[config.mk]
export PLATFORM = asap7
export DESIGN_NAME = datapath_seq_ctrl
export DESIGN_NICKNAME = d
export VERILOG_FILES = /design/src/rtl/datapath_pkg.sv /design/src/rtl/instr_decode.sv /design/src/rtl/datapath_seq_ctrl.sv
export SDC_FILE = /design/constraint.sdc
export NUM_CORES = 1
export LEC_CHECK = 0
export ABC_CLOCK_PERIOD_IN_PS = 350
export BUFFER_PORTS_ARGS = -buffer_cell BUFx4_ASAP7_75t_R
export CAP_MARGIN = 40
export CORE_MARGIN = 2
export CORE_UTILIZATION = 35
export CORNER = BC
export DETAILED_ROUTE_END_ITERATION = 10
export PLACE_DENSITY_LB_ADDON = 0.1
export SLEW_MARGIN = 20
export SYNTH_ARGS = -nofsm -noshare
export SYNTH_HDL_FRONTEND = slang
export SYNTH_HIERARCHICAL = 1
export SYNTH_MINIMUM_KEEP_SIZE = 0
export SYNTH_SLANG_ARGS = --single-unit
[constraint.sdc]
# times in ps, capacitances in fF
create_clock -name clk -period 350 [get_ports clk]
set_input_delay 35 -clock clk [delete_from_list [all_inputs] [get_ports clk]]
set_output_delay 35 -clock clk [all_outputs]
set_load 1 [all_outputs]
[src/rtl/datapath_pkg.sv]
`default_nettype none
// ============================================================================
// Module      : datapath_pkg
// Description : Shared types and constants for the datapath sequencer.
//               Holds the FSM state encoding, the instruction classes,
//               the opcode/op values, the ALUop and vsel codes and the bit
//               positions of every instruction-register field.
// Revision    : 1.0 - initial release
// ============================================================================
package datapath_pkg;

  // Instruction and immediate width. The ISA is fixed at 16 bits.
  localparam int DW = 16;

  // Controller states
  typedef enum logic [2:0] {
    S_WAIT      = 3'd0,
    S_DECODE    = 3'd1,
    S_GET_A     = 3'd2,
    S_GET_B     = 3'd3,
    S_EXEC      = 3'd4,
    S_WRITE_RD  = 3'd5,
    S_WRITE_IMM = 3'd6
  } state_t;

  // Decoded instruction classes
  typedef enum logic [2:0] {
    IC_MOV_IMM = 3'd0,
    IC_MOV_REG = 3'd1,
    IC_ADD     = 3'd2,
    IC_CMP     = 3'd3,
    IC_AND     = 3'd4,
    IC_MVN     = 3'd5,
    IC_ILLEGAL = 3'd6
  } iclass_t;

  // Opcode values (IR[15:13])
  localparam logic [2:0] OPC_MOV = 3'b110;
  localparam logic [2:0] OPC_ALU = 3'b101;

  // op values (IR[12:11])
  localparam logic [1:0] OP_MOV_IMM = 2'b10;
  localparam logic [1:0] OP_MOV_REG = 2'b00;
  localparam logic [1:0] OP_ADD     = 2'b00;
  localparam logic [1:0] OP_CMP     = 2'b01;
  localparam logic [1:0] OP_AND     = 2'b10;
  localparam logic [1:0] OP_MVN     = 2'b11;

  // ALUop codes
  localparam logic [1:0] ALU_ADD  = 2'b00;
  localparam logic [1:0] ALU_SUB  = 2'b01;
  localparam logic [1:0] ALU_AND  = 2'b10;
  localparam logic [1:0] ALU_NOTB = 2'b11;

  // Write-back source select
  localparam logic [1:0] VSEL_C   = 2'b00;
  localparam logic [1:0] VSEL_IMM = 2'b10;

  // Instruction-register field positions
  localparam int OPC_HI = 15;
  localparam int OPC_LO = 13;
  localparam int OP_HI  = 12;
  localparam int OP_LO  = 11;
  localparam int RN_HI  = 10;
  localparam int RN_LO  = 8;
  localparam int RD_HI  = 7;
  localparam int RD_LO  = 5;
  localparam int SH_HI  = 4;
  localparam int SH_LO  = 3;
  localparam int RM_HI  = 2;
  localparam int RM_LO  = 0;
  localparam int IMM_HI = 7;

  // Sign-extend the 8-bit immediate to the datapath width
  function automatic logic [DW-1:0] sext8(input logic [7:0] imm);
    return {{(DW-8){imm[7]}}, imm};
  endfunction

endpackage : datapath_pkg
`default_nettype wire

[src/rtl/instr_decode.sv]
`default_nettype none
// ============================================================================
// Module      : instr_decode
// Description : Purely combinational instruction decoder. Splits the
//               instruction register into its fields, sign-extends imm8 and
//               classifies the instruction.
// Ports       : i_ir      - instruction register contents
//               o_op      - op field IR[12:11]
//               o_rn      - Rn field IR[10:8]
//               o_rd      - Rd field IR[7:5]
//               o_sh      - shift field IR[4:3]
//               o_rm      - Rm field IR[2:0]
//               o_sximm8  - sign-extended IR[7:0]
//               o_iclass  - instruction class
//               o_legal   - 1 when the opcode/op pair is a supported one
// Revision    : 1.0 - initial release
// ============================================================================
module instr_decode
  import datapath_pkg::*;
(
  input  logic [DW-1:0] i_ir,
  output logic [1:0]    o_op,
  output logic [2:0]    o_rn,
  output logic [2:0]    o_rd,
  output logic [1:0]    o_sh,
  output logic [2:0]    o_rm,
  output logic [DW-1:0] o_sximm8,
  output iclass_t       o_iclass,
  output logic          o_legal
);

  logic [2:0] w_opcode;

  assign w_opcode = i_ir[OPC_HI:OPC_LO];
  assign o_op     = i_ir[OP_HI:OP_LO];
  assign o_rn     = i_ir[RN_HI:RN_LO];
  assign o_rd     = i_ir[RD_HI:RD_LO];
  assign o_sh     = i_ir[SH_HI:SH_LO];
  assign o_rm     = i_ir[RM_HI:RM_LO];
  assign o_sximm8 = sext8(i_ir[IMM_HI:0]);

  always_comb begin
    o_iclass = IC_ILLEGAL;
    if (w_opcode == OPC_MOV) begin
      if (o_op == OP_MOV_IMM)      o_iclass = IC_MOV_IMM;
      else if (o_op == OP_MOV_REG) o_iclass = IC_MOV_REG;
    end else if (w_opcode == OPC_ALU) begin
      // Every op value is defined for the ALU opcode
      case (o_op)
        OP_ADD:  o_iclass = IC_ADD;
        OP_CMP:  o_iclass = IC_CMP;
        OP_AND:  o_iclass = IC_AND;
        default: o_iclass = IC_MVN;
      endcase
    end
  end

  assign o_legal = (o_iclass != IC_ILLEGAL);

endmodule : instr_decode
`default_nettype wire

[src/rtl/datapath_seq_ctrl.sv]
`default_nettype none
// ============================================================================
// Module      : datapath_seq_ctrl
// Description : Moore controller sequencing the 16-bit register-file /
//               shifter / ALU datapath one instruction at a time. Holds the
//               instruction register, decodes it and drives all datapath
//               controls as pure decodes of the current state.
// Ports       : clk, reset         - clock, synchronous active-high reset
//               s                  - start (sampled only in WAIT)
//               load, in           - IR capture strobe and instruction word
//               w                  - idle in WAIT, ready for new instruction
//               readnum, writenum  - register-file read / write index
//               write              - register-file write enable
//               loada/b/c, loads   - pipeline and status register enables
//               asel, bsel         - ALU operand selects
//               vsel               - write-back source select
//               ALUop, shift       - ALU operation and shifter control
//               sximm8             - sign-extended IR[7:0]
//               bad_instr          - sticky illegal-instruction flag
// Revision    : 1.0 - initial release
// ============================================================================
module datapath_seq_ctrl
  import datapath_pkg::*;
(
  input  logic          clk,
  input  logic          reset,
  input  logic          s,
  input  logic          load,
  input  logic [15:0]   in,
  output logic          w,
  output logic [2:0]    readnum,
  output logic [2:0]    writenum,
  output logic          write,
  output logic          loada,
  output logic          loadb,
  output logic          loadc,
  output logic          loads,
  output logic          asel,
  output logic          bsel,
  output logic [1:0]    vsel,
  output logic [1:0]    ALUop,
  output logic [1:0]    shift,
  output logic [15:0]   sximm8,
  output logic          bad_instr
);

  state_t          r_state;
  state_t          w_next;
  logic [DW-1:0]   r_ir;
  logic            r_bad;

  logic [1:0]      w_op;
  logic [2:0]      w_rn;
  logic [2:0]      w_rd;
  logic [1:0]      w_sh;
  logic [2:0]      w_rm;
  logic [DW-1:0]   w_sximm8;
  iclass_t         w_iclass;
  logic            w_legal;

  instr_decode u_decode (
    .i_ir     (r_ir),
    .o_op     (w_op),
    .o_rn     (w_rn),
    .o_rd     (w_rd),
    .o_sh     (w_sh),
    .o_rm     (w_rm),
    .o_sximm8 (w_sximm8),
    .o_iclass (w_iclass),
    .o_legal  (w_legal)
  );

  // State, instruction register and sticky error flag
  always_ff @(posedge clk) begin
    if (reset) begin
      r_state <= S_WAIT;
      r_ir    <= '0;
      r_bad   <= 1'b0;
    end else begin
      r_state <= w_next;
      // IR only loads while idle, so a running instruction keeps its fields
      if (r_state == S_WAIT && load)
        r_ir <= in;
      // A new start clears the flag; an illegal decode sets it on the way out
      if (r_state == S_WAIT && s)
        r_bad <= 1'b0;
      else if (r_state == S_DECODE && !w_legal)
        r_bad <= 1'b1;
    end
  end

  // Next state and Moore output decode
  always_comb begin
    w_next   = r_state;
    w        = 1'b0;
    readnum  = 3'd0;
    writenum = 3'd0;
    write    = 1'b0;
    loada    = 1'b0;
    loadb    = 1'b0;
    loadc    = 1'b0;
    loads    = 1'b0;
    asel     = 1'b0;
    bsel     = 1'b0;
    vsel     = VSEL_C;
    ALUop    = ALU_ADD;
    shift    = 2'b00;

    case (r_state)
      S_WAIT: begin
        w = 1'b1;
        if (s) w_next = S_DECODE;
      end

      S_DECODE: begin
        if (!w_legal) begin
          w_next = S_WAIT;
        end else begin
          case (w_iclass)
            IC_MOV_IMM:        w_next = S_WRITE_IMM;
            IC_MOV_REG,
            IC_MVN:            w_next = S_GET_B;
            default:           w_next = S_GET_A;
          endcase
        end
      end

      S_GET_A: begin
        readnum = w_rn;
        loada   = 1'b1;
        w_next  = S_GET_B;
      end

      S_GET_B: begin
        readnum = w_rm;
        loadb   = 1'b1;
        w_next  = S_EXEC;
      end

      S_EXEC: begin
        shift = w_sh;
        // Single-operand instructions run as 0 op B; MOV reg is 0 + B
        asel  = (w_iclass == IC_MOV_REG) || (w_iclass == IC_MVN);
        ALUop = (w_iclass == IC_MOV_REG) ? ALU_ADD : w_op;
        if (w_iclass == IC_CMP) begin
          loads  = 1'b1;
          w_next = S_WAIT;
        end else begin
          loadc  = 1'b1;
          w_next = S_WRITE_RD;
        end
      end

      S_WRITE_RD: begin
        writenum = w_rd;
        vsel     = VSEL_C;
        write    = 1'b1;
        w_next   = S_WAIT;
      end

      S_WRITE_IMM: begin
        writenum = w_rn;
        vsel     = VSEL_IMM;
        write    = 1'b1;
        w_next   = S_WAIT;
      end

      default: w_next = S_WAIT;
    endcase
  end

  assign sximm8    = w_sximm8;
  assign bad_instr = r_bad;

endmodule : datapath_seq_ctrl
`default_nettype wire

[asap7_excerpts/config.mk]
# From asap7/config.mk (excerpt)
# A value set with ?= is a default, which the design's own settings replace.
export DONT_USE_CELLS          = *x1p*_ASAP7* *xp*_ASAP7*
export DONT_USE_CELLS          += SDF* ICG*
export IO_PLACER_H             ?= M4
export IO_PLACER_V             ?= M5
export MIN_ROUTING_LAYER       ?= M2
export MIN_CLK_ROUTING_LAYER   ?= M4
export MAX_ROUTING_LAYER       ?= M7
[asap7_excerpts/tech.lef]
# From asap7/lef/asap7_tech_1x_201209.lef (excerpt)
LAYER M1
  TYPE ROUTING ;
  DIRECTION VERTICAL ;
  PITCH 0.036 ;
  WIDTH 0.018 ;
END M1
LAYER M2
  TYPE ROUTING ;
  DIRECTION HORIZONTAL ;
  WIDTH 0.018 ;
  PITCH 0.045 0.036 ;
END M2
LAYER M3
  TYPE ROUTING ;
  DIRECTION VERTICAL ;
  PITCH 0.036 ;
  WIDTH 0.018 ;
END M3
LAYER M4
  TYPE ROUTING ;
  DIRECTION HORIZONTAL ;
  PITCH 0.048 ;
  WIDTH 0.024 ;
END M4
LAYER M5
  TYPE ROUTING ;
  DIRECTION VERTICAL ;
  PITCH 0.048 ;
  WIDTH 0.024 ;
END M5
LAYER M6
  TYPE ROUTING ;
  DIRECTION HORIZONTAL ;
  PITCH 0.064 ;
  WIDTH 0.032 ;
END M6
LAYER M7
  TYPE ROUTING ;
  DIRECTION VERTICAL ;
  PITCH 0.064 ;
  WIDTH 0.032 ;
  TYPE ROUTING ;
  DIRECTION VERTICAL ;
END M7
# From asap7/lef/asap7sc7p5t_28_R_1x_220121a.lef (excerpt)
SITE asap7sc7p5t
  CLASS CORE ;
  SIZE 0.054 BY 0.270 ;
END asap7sc7p5t
[asap7_excerpts/setRC.tcl]
# From asap7/setRC.tcl (excerpt)
# Resistance in kohm and capacitance in fF, per um of wire. Final timing uses extracted values instead.
set_layer_rc -layer M2 -resistance 4.62311E-02 -capacitance 1.84542E-01
set_layer_rc -layer M3 -resistance 3.63251E-02 -capacitance 1.53955E-01
set_layer_rc -layer M4 -resistance 2.03083E-02 -capacitance 1.89434E-01
set_layer_rc -layer M5 -resistance 1.93005E-02 -capacitance 1.71593E-01
set_layer_rc -layer M6 -resistance 1.18619E-02 -capacitance 1.76146E-01
set_layer_rc -layer M7 -resistance 1.25311E-02 -capacitance 1.47030E-01
set_wire_rc -signal -resistance 3.23151E-02 -capacitance 1.73323E-01
set_wire_rc -clock -resistance 5.13971E-02 -capacitance 1.44549E-01
[asap7_excerpts/cells.lib]
/* Excerpt of the cell library that the flow read, with its values unchanged. Cells: for some kinds
   of gate, the type with the most total area after synthesis of the first run. It also covers part
   of the worst setup path after synthesis of the first run. Some of that path's arcs have their
   delay table, in full. The other tables are samples, cut to their first index points. Units and
   nominal conditions, the same in each file, are given once. Other cells, attributes and tables are
   omitted. */
/* asap7/lib/NLDM/asap7sc7p5t_INVBUF_RVT_FF_nldm_220122.lib.gz */
library (asap7sc7p5t_INVBUF_RVT_FF_nldm_211120) {
  delay_model : table_lookup;
  capacitive_load_unit (1,ff);
  leakage_power_unit : "1pW";
  time_unit : "1ps";
  voltage_unit : "1V";
  nom_temperature : 0;
  nom_voltage : 0.77;
  operating_conditions (PVT_0P77V_0C) {
    process : 1;
    temperature : 0;
    voltage : 0.77;
  }
  lu_table_template (delay_template_7x7_x1) {
    variable_1 : input_net_transition;
    variable_2 : total_output_net_capacitance;
  }
  cell (BUFx2_ASAP7_75t_R) {
    area : 0.0729;
    leakage_power () {
      value : 86.9786;
    }
    pin (Y) {
      direction : output;
      function : "A";
    }
    pin (A) {
      direction : input;
      capacitance : 0.577042;
      rise_capacitance : 0.577042;
      fall_capacitance : 0.576706;
    }
  }
  cell (INVx3_ASAP7_75t_R) {
    area : 0.0729;
    pin (Y) {
      direction : output;
      function : "!A";
      timing () {
        related_pin : "A";
        timing_sense : negative_unate;
        timing_type : combinational;
        cell_rise (delay_template_7x7_x1) {
          index_1 ("5, 10, 20, 40, 80, 160, 320");
          index_2 ("1.44, 2.88, 5.76, 11.52, 23.04, 46.08, 92.16");
          values ( \
            "4.33433, 5.65107, 8.23892, 13.3623, 23.5217, 43.7981, 84.3737", \
            "5.52383, 7.24391, 9.95335, 15.153, 25.1597, 45.4934, 86.1484", \
            "7.22276, 9.47072, 13.0249, 18.538, 28.7518, 48.9035, 89.4119", \
            "9.57215, 12.661, 17.4437, 24.6843, 35.7871, 55.9873, 96.3347", \
            "12.9264, 17.0005, 23.4641, 32.9358, 47.7739, 70.1984, 110.854", \
            "17.9092, 23.2924, 31.8372, 44.9038, 64.3855, 94.2093, 139.247", \
            "25.3584, 32.4478, 43.6872, 61.1956, 87.5443, 127.245, 186.824" \
          );
        }
      }
    }
    pin (A) {
      direction : input;
      capacitance : 1.95945;
      rise_capacitance : 1.95867;
      fall_capacitance : 1.95945;
    }
  }
}
/* asap7/lib/NLDM/asap7sc7p5t_OA_RVT_FF_nldm_211120.lib.gz */
library (asap7sc7p5t_OA_RVT_FF_nldm_211120) {
  cell (OA211x2_ASAP7_75t_R) {
    area : 0.11664;
    leakage_power () {
      value : 109.87;
    }
    pin (Y) {
      direction : output;
      function : "(A1 * B * C) + (A2 * B * C)";
    }
    pin (A1) {
      direction : input;
      capacitance : 0.541166;
      rise_capacitance : 0.536639;
      fall_capacitance : 0.541166;
    }
    pin (A2) {
      direction : input;
      capacitance : 0.570419;
      rise_capacitance : 0.570067;
      fall_capacitance : 0.570419;
    }
    pin (B) {
      direction : input;
      capacitance : 0.437017;
      rise_capacitance : 0.437017;
      fall_capacitance : 0.430291;
    }
    pin (C) {
      direction : input;
      capacitance : 0.447261;
      rise_capacitance : 0.447261;
      fall_capacitance : 0.439142;
    }
  }
}
/* asap7/lib/NLDM/asap7sc7p5t_SIMPLE_RVT_FF_nldm_211120.lib.gz */
library (asap7sc7p5t_SIMPLE_RVT_FF_nldm_250407) {
  lu_table_template (delay_template_7x7) {
    variable_1 : input_net_transition;
    variable_2 : total_output_net_capacitance;
  }
  cell (AND2x2_ASAP7_75t_R) {
    area : 0.08748;
    pin (Y) {
      direction : output;
      function : "(A * B)";
      timing () {
        related_pin : "B";
        timing_sense : positive_unate;
        timing_type : combinational;
        cell_fall (delay_template_7x7) {
          index_1 ("5, 10, 20, 40, 80, 160, 320");
          index_2 ("1.44, 2.88, 5.76, 11.52, 23.04, 46.08, 92.16");
          values ( \
            "13.9294, 16.1726, 19.993, 26.9498, 40.448, 67.2566, 120.767", \
            "15.5715, 17.8149, 21.6388, 28.6146, 42.1023, 68.8939, 122.448", \
            "18.7696, 20.9977, 24.8384, 31.8057, 45.2973, 72.1149, 125.675", \
            "23.5796, 25.9486, 29.8863, 36.932, 50.426, 77.243, 130.764", \
            "30.38, 32.9329, 37.0757, 44.2087, 57.7727, 84.57, 138.107", \
            "40.1348, 43.0062, 47.404, 54.7516, 68.3536, 95.1079, 148.678", \
            "54.5025, 57.6843, 62.6229, 70.5026, 84.3015, 110.899, 164.382" \
          );
        }
      }
    }
    pin (A) {
      direction : input;
      capacitance : 0.565527;
      rise_capacitance : 0.565527;
      fall_capacitance : 0.554236;
    }
    pin (B) {
      direction : input;
      capacitance : 0.577011;
      rise_capacitance : 0.576139;
      fall_capacitance : 0.577011;
    }
  }
}
/* asap7/lib/NLDM/asap7sc7p5t_SEQ_RVT_FF_nldm_220123.lib */
library (asap7sc7p5t_SEQ_RVT_FF_nldm_220123) {
  power_lut_template (passive_power_template_7x1) {
    variable_1 : input_transition_time;
  }
  cell (DFFHQNx1_ASAP7_75t_R) {
    area : 0.2916;
    leakage_power () {
      value : 150.698;
    }
    pin (QN) {
      direction : output;
      function : "IQN";
    }
    pin (CLK) {
      direction : input;
      capacitance : 0.52201;
      rise_capacitance : 0.517449;
      fall_capacitance : 0.52201;
      internal_power () {
        when : "(!D * !QN)";
        fall_power (passive_power_template_7x1) {
          index_1 ("5, 10");
          values ( \
            "0.729938, 0.724046" \
          );
        }
      }
    }
    pin (D) {
      direction : input;
      capacitance : 0.62135;
      rise_capacitance : 0.62135;
      fall_capacitance : 0.619256;
    }
    ff (IQN,IQNN) {
      clocked_on : "CLK";
      next_state : "!D";
    }
  }
}
# The excerpt's cells in the synthesized netlist of the first run

Cells by type:

| cell                          | count | total area (um^2) |
|---|---|---|
| DFFHQNx1                      | 20    | 5.832 |
| BUFx2                         | 34    | 2.479 |
| OA211x2                       | 18    | 2.100 |
| AND2x2                        | 12    | 1.050 |
| INVx3                         | 1     | 0.073 |
| types not in the excerpt (20) | 81    | 6.896 |
| all cells                     | 166   | 18.429 |

# Slew, load and delay along the worst setup path after synthesis of the first run

No wires, ideal clock.

Path type: reg-to-output
Launch clock arrival: 0.0 ps

Arc by arc:

| cell     | timing arc | transitions | input slew (ps) | load capacitance (fF) | arc delay (ps) |
|---|---|---|---|---|---|
| DFFHQNx1 | CLK->QN    | rise->rise  | 0.0             | 0.68                  | 32.0 |
| INVx1    | A->Y       | rise->fall  | 12.4            | 2.59                  | 11.4 |
| INVx3    | A->Y       | fall->rise  | 15.3            | 4.54                  | 10.2 |
| AND2x2   | B->Y       | rise->rise  | 12.9            | 1.17                  | 16.3 |
| AO32x1   | A3->Y      | rise->rise  | 8.2             | 3.62                  | 26.7 |
| INVx1    | A->Y       | rise->fall  | 26.4            | 1.21                  | 10.1 |
| OR3x1    | A->Y       | fall->fall  | 12.2            | 1.50                  | 22.6 |
| AND2x2   | B->Y       | fall->fall  | 12.7            | 1.00                  | 15.7 |

Arrival: 145.0 ps
Required time: 315.0 ps
Setup slack: 170.0 ps

==> impl_metrics.ini, run 1 <==
[global_route]
grt_pass1_wl_um = 707
grt_pass1_vias = 1337
grt_max_degree = 21
grt_util_all_layers = 0.0437
overflow = 0

[pwr]
p_leak_nw = 14.2
internal_power_mw = 0.141
p_sw_mw = 0.0577
p_per_area_nw_per_um2 = 8730
pwr-share-seq = 0.486
clockPowerShare = 0.213
vdd_drop_max_v = 0.00199
swShare = 0.291
pwr-share-comb = 0.301

[clock_tree]
cts-resized-gates = 0
clk_latency_ps = 35
root_buffer = BUFx2
clockBufferDepth = 2
hold_buffers = 0
h-tree-depth = 1
path_clk_slew_ps = 29
cts_buffers = 3
cts_tree = built
cts_setup_buffers = 0
clock_sink_count = 20

[synthesis]
avgSynthCellArea_um2 = 0.111
yosysWarnings = 33
synth_flop_cell = DFFHQNx1
netlist_area_um2 = 18.4
postSynthCellCount = 166
ys_seq_area_frac = 0.316
yosysTopAreaCellShare = 0.316
yosysTopAreaCell = DFFHQNx1
netlist_top_cells_count = BUFx2, INVx1, DFFHQNx1
async_reset_ff_frac = 0
synth_seq_cells = 20
ys_top_cells_by_area = DFFHQNx1, BUFx2, OA211x2, AO21x1, INVx1
yosysMostFrequentCell = BUFx2
ys_types = 25

[floorplan]
die_height_um = 11.3
core_area_um2 = 50.4
pin_count = 57
initial_core_util = 0.366
rows = 26
die_area_um2 = 127
die_width_um = 11.3

[sta]
hold-worst-slack_ps = 22.0
hold_viol = 0
setup_ws_ps = 104
finalSetupViolations = 0
finalClockSkew_ps = 3.53
post-route-period-util = 0.702
rsz0062_at_grt = false
tightest_slew_ps = 81.8
setup-tns-final_ps = 0
fmax_mhz = 4070
period_minus_slack_ps = 246
relSlewSlack = 0.744
maxSlewViolCount = 0

[cells_and_area]
regArea_um2 = 5.83
n_fill_cell = 276
antenna_cells = 0
fin_area_um2 = 22.7
nets = 208
final_util = 0.451
multiInputGateArea_um2 = 8.24
drive_gt1_frac = 0.519
areaGrowthSynthToFinish_pct = 23.3

[worst_setup_path]
cp.required_ps = 315
crit_path_start_kind = flip-flop
cp_data_arrival_time_ps = 211
slowest_stage = DFFHQNx1
reg2reg_depth = 7
endpoint_kind = output pin
r2r_start = r_ir[11]
ff2ff_setup_slack_ps = 164
reg2reg_to = r_state[2]
max_stage_delay_ps = 39
worstPathCellList = INVx1 > INVx3 > AND2x2 > AO32x1 > INVx1 > OR3x1 > AND2x2 > BUFx4
path_buf_inv = 4
worstSetupPathType = flip-flop to output pin
cp_top_family = simple AND/OR/NAND/NOR gates
path_max_fanout = 5

[drt]
avgRoutedWirePerCell_um = 1.90
ant_nets = 0
drtIter0Drc = 34
first_pass_iters = 3
viasPerCell = 5.87
vias = 1403
drc_errors = 0
finalWirelength_um = 455

[hold_path]
hold_class = input pin to flip-flop
min_to = r_ir[8]
min_path_cells = 2
holdCritStartpoint = in[8]

[placed_design]
dpl-instance-area_um2 = 22.4
dp_hpwl_um = 377
dp_slack_ps = 146
numPortBuffers = 54
gp_congestion = 0.504

[status]
status = complete, no violations

[job]
cap_viol_max_count = 0
## per-stage QoR
stage               std cells  total power [mW]
global placement          235             0.159
finish                    239             0.198
floorplan                 167             0.151
global route              239             0.206
CTS                       239             0.201
detailed placement        235             0.160
## final cells by class
cell class | instances | area share
clock buffer | 3 | 0.00962
clock inverter | 1 | 0.00321
inverter | 28 | 0.0552
multi-input combinational | 79 | 0.362
sequential | 20 | 0.257
tap | 52 | 0.0667
tie | 2 | 0.00385
timing repair buffer | 54 | 0.242
## flip-flops by register name (all words and copies together), names as in the netlist
signal and cells:
r_state 3, r_ir 16, bad_instr 1
## worst reg2reg max path: cells and delay by family (launching register included)
| kind | cells | stage delay (ps) |
|---|---|---|
| AOI/OAI and AO/OA | 3 | 73 |
| DFF | 1 | 38 |
| buffers and inverters | 2 | 32 |
| and+or+nand+nor | 2 | 38 |
## metal layers
metal  part of all wire  global-route usage  routed length [um]  vias to the layer above
M7                    0                   0                   0                        -
M6                    0                   0                   0                        0
M5                0.057              0.0148                  26                        0
M4                 0.13              0.0282                  58                       25
M3                 0.41              0.0777                 188                       79
M2                 0.40              0.0937                 181                      728
M1                    -                   -                   -                      571
## power by group through the flow
stage	registers, mW	logic, mW	clock network (mW)
after CTS	0.0965	0.0603	0.0439
final	0.0965	0.0598	0.0422
after global routing	0.0969	0.0630	0.0462
after floorplan	0.0996	0.0517	0
after global placement	0.0998	0.0595	0
after detailed placement	0.0998	0.0601	0
## worst max-delay path by stage
stage,startpoint,to,slack [ps],cells past startpoint
after floorplan,r_ir[14],loadc,170,7
after global placement,r_ir[14],loadc,149,8
after detailed placement,r_ir[14],loadc,146,8
after CTS,r_ir[14],loadc,103,8
after global routing,r_ir[11],loadc,94,7
final,r_ir[14],loadc,104,8
## cell usage in the layout, fill, tap and decap left out, types with 2 or more instances in the layout
cell type  instances
OAI21x1            2
AND2x2            12
AND4x1             2
NAND2x1            2
AO22x1             3
BUFx4             54
INVx1             27
AO32x1             6
OA211x2           18
INVx3              2
AO21x1            16
TIELOx1            2
AND3x1             6
BUFx2              3
DFFHQNx1          20
OA21x2             5
## logic make-up after synthesis
logic type	count (synthesis)	share of synthesized area
buf+inv	66	0.234
compound gates	52	0.305
simple gates	27	0.142
flops	20	0.316
other cells	1	0.00237
No activity file was read; power rests on OpenSTA's default activity.
==> run 2: changes to the inputs <==
- ABC_CLOCK_PERIOD_IN_PS: 350 -> 260
- clock period: 350 -> 260 ps (I/O delays scaled with it)
==> impl_metrics.ini, run 2 (same netlist as run 1, synthesis figures left out) <==
[status]
status = complete, no violations

[global_route]
grt_pass1_vias = 1315
grt_max_degree = 21
overflow = 0
grt_util_all_layers = 0.0444
grt_pass1_wl_um = 710

[worst_setup_path]
endpoint_kind = output pin
crit_path_start_kind = flip-flop
cp.required_ps = 234
r2r_start = r_state[0]
cp-startpoint = r_ir[14]
path_max_fanout = 5
cp_data_arrival_time_ps = 210
endpoint = loadc
worstSetupPathType = flip-flop to output pin
reg2reg_depth = 3
reg2reg_to = r_ir[5]
ff2ff_setup_slack_ps = 74

[floorplan]
die_width_um = 11.3
core_area_um2 = 50.4
initial_core_util = 0.366
die_area_um2 = 127
rows = 26
pin_count = 57
die_height_um = 11.3

[placed_design]
numPortBuffers = 54
dpl-instance-area_um2 = 22.4
gp_congestion = 0.504
dp_hpwl_um = 376

[sta]
finalClockSkew_ps = 3.42
hold_viol = 0
fmax_mhz = 4240
finalSetupViolations = 0
maxSlewViolCount = 0
relSlewSlack = 0.751
rsz0062_at_grt = false
period_minus_slack_ps = 236
hold-worst-slack_ps = 12.6
post-route-period-util = 0.906
setup-tns-final_ps = 0
tightest_slew_ps = 79.8

[drt]
vias = 1395
first_pass_iters = 2
viasPerCell = 5.84
finalWirelength_um = 455
drtIter0Drc = 39
avgRoutedWirePerCell_um = 1.90
ant_nets = 0
drc_errors = 0

[cells_and_area]
final_common_cell = BUFx4
nets = 208
antenna_cells = 0
areaGrowthSynthToFinish_pct = 23.3
regMostFlops = r_ir
drive_gt1_frac = 0.519
layout_common_cells = BUFx4, INVx1, DFFHQNx1
largest_register_ffs = 16
fin_area_um2 = 22.7
n_fill_cell = 273

[clock_tree]
cts_buffers = 3
hold_buffers = 0
clk_latency_ps = 35
cts-resized-gates = 0
h-tree-depth = 1
cts_setup_buffers = 0
path_clk_slew_ps = 29
clock_sink_count = 20
cts_tree = built
clockBufferDepth = 2
root_buffer = BUFx2

[pwr]
p_per_area_nw_per_um2 = 11800
vdd_drop_max_v = 0.00241
p_leak_nw = 14.2

[hold_path]
hold_class = input pin to flip-flop
min_path_cells = 2

[job]
cap_viol_max_count = 0
## run 2: layer usage
| layer | vias up | global-route usage | wire [um] |
|---|---|---|---|
| M1 | 571 | - | - |
| M2 | 716 | 0.0971 | 181 |
| M3 | 81 | 0.0762 | 186 |
| M4 | 27 | 0.0279 | 59 |
| M5 | 0 | 0.0175 | 28 |
| M6 | 0 | 0 | 0 |
| M7 | - | 0 | 0 |
## run 2: layout make-up
class / instances / area [um^2] / area share
clock buffers: 3 / 0.219 / 0.00962
repair buffers: 54 / 5.51 / 0.242
tie cells: 2 / 0.0875 / 0.00385
well taps: 52 / 1.52 / 0.0667
multi-input cells: 79 / 8.24 / 0.362
clock inverters: 1 / 0.0729 / 0.00321
flip-flops and latches: 20 / 5.83 / 0.257
inverters: 28 / 1.25 / 0.0552
## run 2: power breakdown
| group | leakage, nW | total, mW | switching [mW] | internal (mW) |
|---|---|---|---|---|
| clock | 0.179 | 0.0574 | 0.0395 | 0.0179 |
| combinational | 10.8 | 0.0804 | 0.0354 | 0.0450 |
| sequential | 3.22 | 0.130 | 0.00330 | 0.127 |
## run 2: worst min path at each step
| stage | from | endpoint | slack (ps) |
|---|---|---|---|
| after floorplan | reset | bad_instr | 33 |
| final | in[0] | r_ir[0] | 13 |
| after detailed placement | bad_instr | bad_instr | 52 |
| after global routing | in[6] | r_ir[6] | 10 |
| after CTS | in[0] | r_ir[0] | 12 |
| after global placement | bad_instr | bad_instr | 50 |
## run 2: per-stage QoR
stage / setup slack [ps] / power [mW] / util / std cells
detailed placement: 65.9 / 0.215 / 0.445 / 235
CTS: 23.3 / 0.270 / 0.451 / 239
global route: 13.9 / 0.278 / 0.451 / 239
finish: 24.3 / 0.268 / 0.451 / 239
floorplan: 83.9 / 0.204 / - / 167
global placement: 68.1 / 0.214 / 0.445 / 235
## run 2: worst max-delay path, stage by stage (launching register included)
cell and delay [ps]:
DFFHQNx1 39, INVx1 11, INVx3 11, AND2x2 17, AO32x1 28, INVx1 11, OR3x1 24, AND2x2 16
BUFx4 18
==> run 3: changes to the inputs <==
- CORE_UTILIZATION: 35 -> 25
==> impl_metrics.ini, run 3 (same netlist as run 1, synthesis figures left out) <==
[cells_and_area]
drive_gt1_frac = 0.516
nets = 208
largest_register_ffs = 16
regMostFlops = r_ir
final_common_cell = BUFx4
layout_common_cells = BUFx4, INVx1, DFFHQNx1
antenna_cells = 0
fin_area_um2 = 22.9
areaGrowthSynthToFinish_pct = 24.5

[pwr]
p_per_area_nw_per_um2 = 11300
finalPower_mw = 0.260
p_leak_nw = 14.1
vdd_drop_max_v = 0.00250

[sta]
fmax_mhz = 4280
tightest_slew_ps = 82.2
hold_viol = 0
rsz0062_at_grt = false
period_minus_slack_ps = 234
maxSlewViolCount = 0
relSlewSlack = 0.743
finalClockSkew_ps = 2.66
post-route-period-util = 0.899
setup-tns-final_ps = 0
finalSetupViolations = 0

[drt]
finalWirelength_um = 476
drc_errors = 0
ant_nets = 0
avgRoutedWirePerCell_um = 1.92
m2_length_um = 189
viasPerCell = 5.67
drtIter0Drc = 38
first_pass_iters = 3
m4_length_um = 49
routed-wl-m3_um = 198
vias = 1406

[placed_design]
dpl-instance-area_um2 = 22.7
dp_hpwl_um = 386
gp_congestion = 0.536
numPortBuffers = 54

[global_route]
busiest_layer = M2
grt_util_all_layers = 0.0354
gr-usage-m3 = 0.0627
overflow = 0
grt_max_degree = 21
grt_pass1_wl_um = 723
grt_pass1_vias = 1327
m2_usage = 0.0745
gr-usage-m4 = 0.0184

[floorplan]
die_height_um = 12.6
die_area_um2 = 158
pin_count = 57
core_area_um2 = 71.4
initial_core_util = 0.258
rows = 31
die_width_um = 12.6

[job]
cap_viol_max_count = 0

[clock_tree]
cts_buffers = 3
cts_setup_buffers = 0
hold_buffers = 0
cts-resized-gates = 0
clockBufferDepth = 2
cts_tree = built
h-tree-depth = 1
path_clk_slew_ps = 24
root_buffer = BUFx2
clock_sink_count = 20
clk_latency_ps = 34

[worst_setup_path]
worstPathCellList = INVx1 > INVx3 > AND2x2 > AO32x1 > INVx1 > OR3x1 > AND2x2 > BUFx4
max_stage_delay_ps = 39
endpoint_kind = output pin
slowest_stage = DFFHQNx1
cp.required_ps = 234
path_buf_inv = 4
path_max_fanout = 5
cp_data_arrival_time_ps = 208
cp_top_family = simple AND/OR/NAND/NOR gates
worstSetupPathType = flip-flop to output pin
crit_path_start_kind = flip-flop

[hold_path]
hold_class = input pin to flip-flop

[status]
status = complete, no violations
-- run 3: cell types whose count changed in the layout (fill, tap and decap cells not counted) --
cell   change
INVx3      -1
-- run 3: metrics by stage --
stage	hold slack [ps]	worst slack (ps)	util	cells
2_1_floorplan	33.0	83.9	-	167
3_3_place_gp	50.3	67.1	0.318	245
3_5_place_dp	50.7	65.8	0.318	245
4_1_cts	12.7	25.3	0.321	248
5_1_grt	12.8	17.0	0.321	248
6_report	13.9	26.2	0.321	248
-- run 3: worst paths after layout --
kind                            startpoint        end  slack [ps]  cells past startpoint
worst max-delay path              r_ir[14]      loadc          26                      8
worst min-delay path                 reset  bad_instr          14                      3
worst max register to register  r_state[0]   r_ir[13]          72                      3
worst min register to register   bad_instr  bad_instr          52                      2
-- run 3: power breakdown --
group,internal (mW),switching (mW)
Clock,0.0158,0.0339
Combinational,0.0450,0.0355
Sequential,0.127,0.00330
Total,0.187,0.0727
-- run 3: tightest hold or removal path, stage by stage --
cell     delay (ps)
BUFx4            16
AO221x2          15
INVx1             5
-- run 3: layout make-up --
type	count	area, um^2
fillers	354	48.5
multi-input cells	79	8.24
flip-flops and latches	20	5.83
repair buffers	54	5.51
well taps	62	1.81
inverters	28	1.25
clock buffers	3	0.219
tie cells	2	0.0875
-- run 3: layer usage --
metal	vias to the layer above	part of all wire
M7	-	0
M6	0	0
M5	0	0.080
M4	38	0.10
M3	93	0.42
M2	705	0.40
M1	570	-
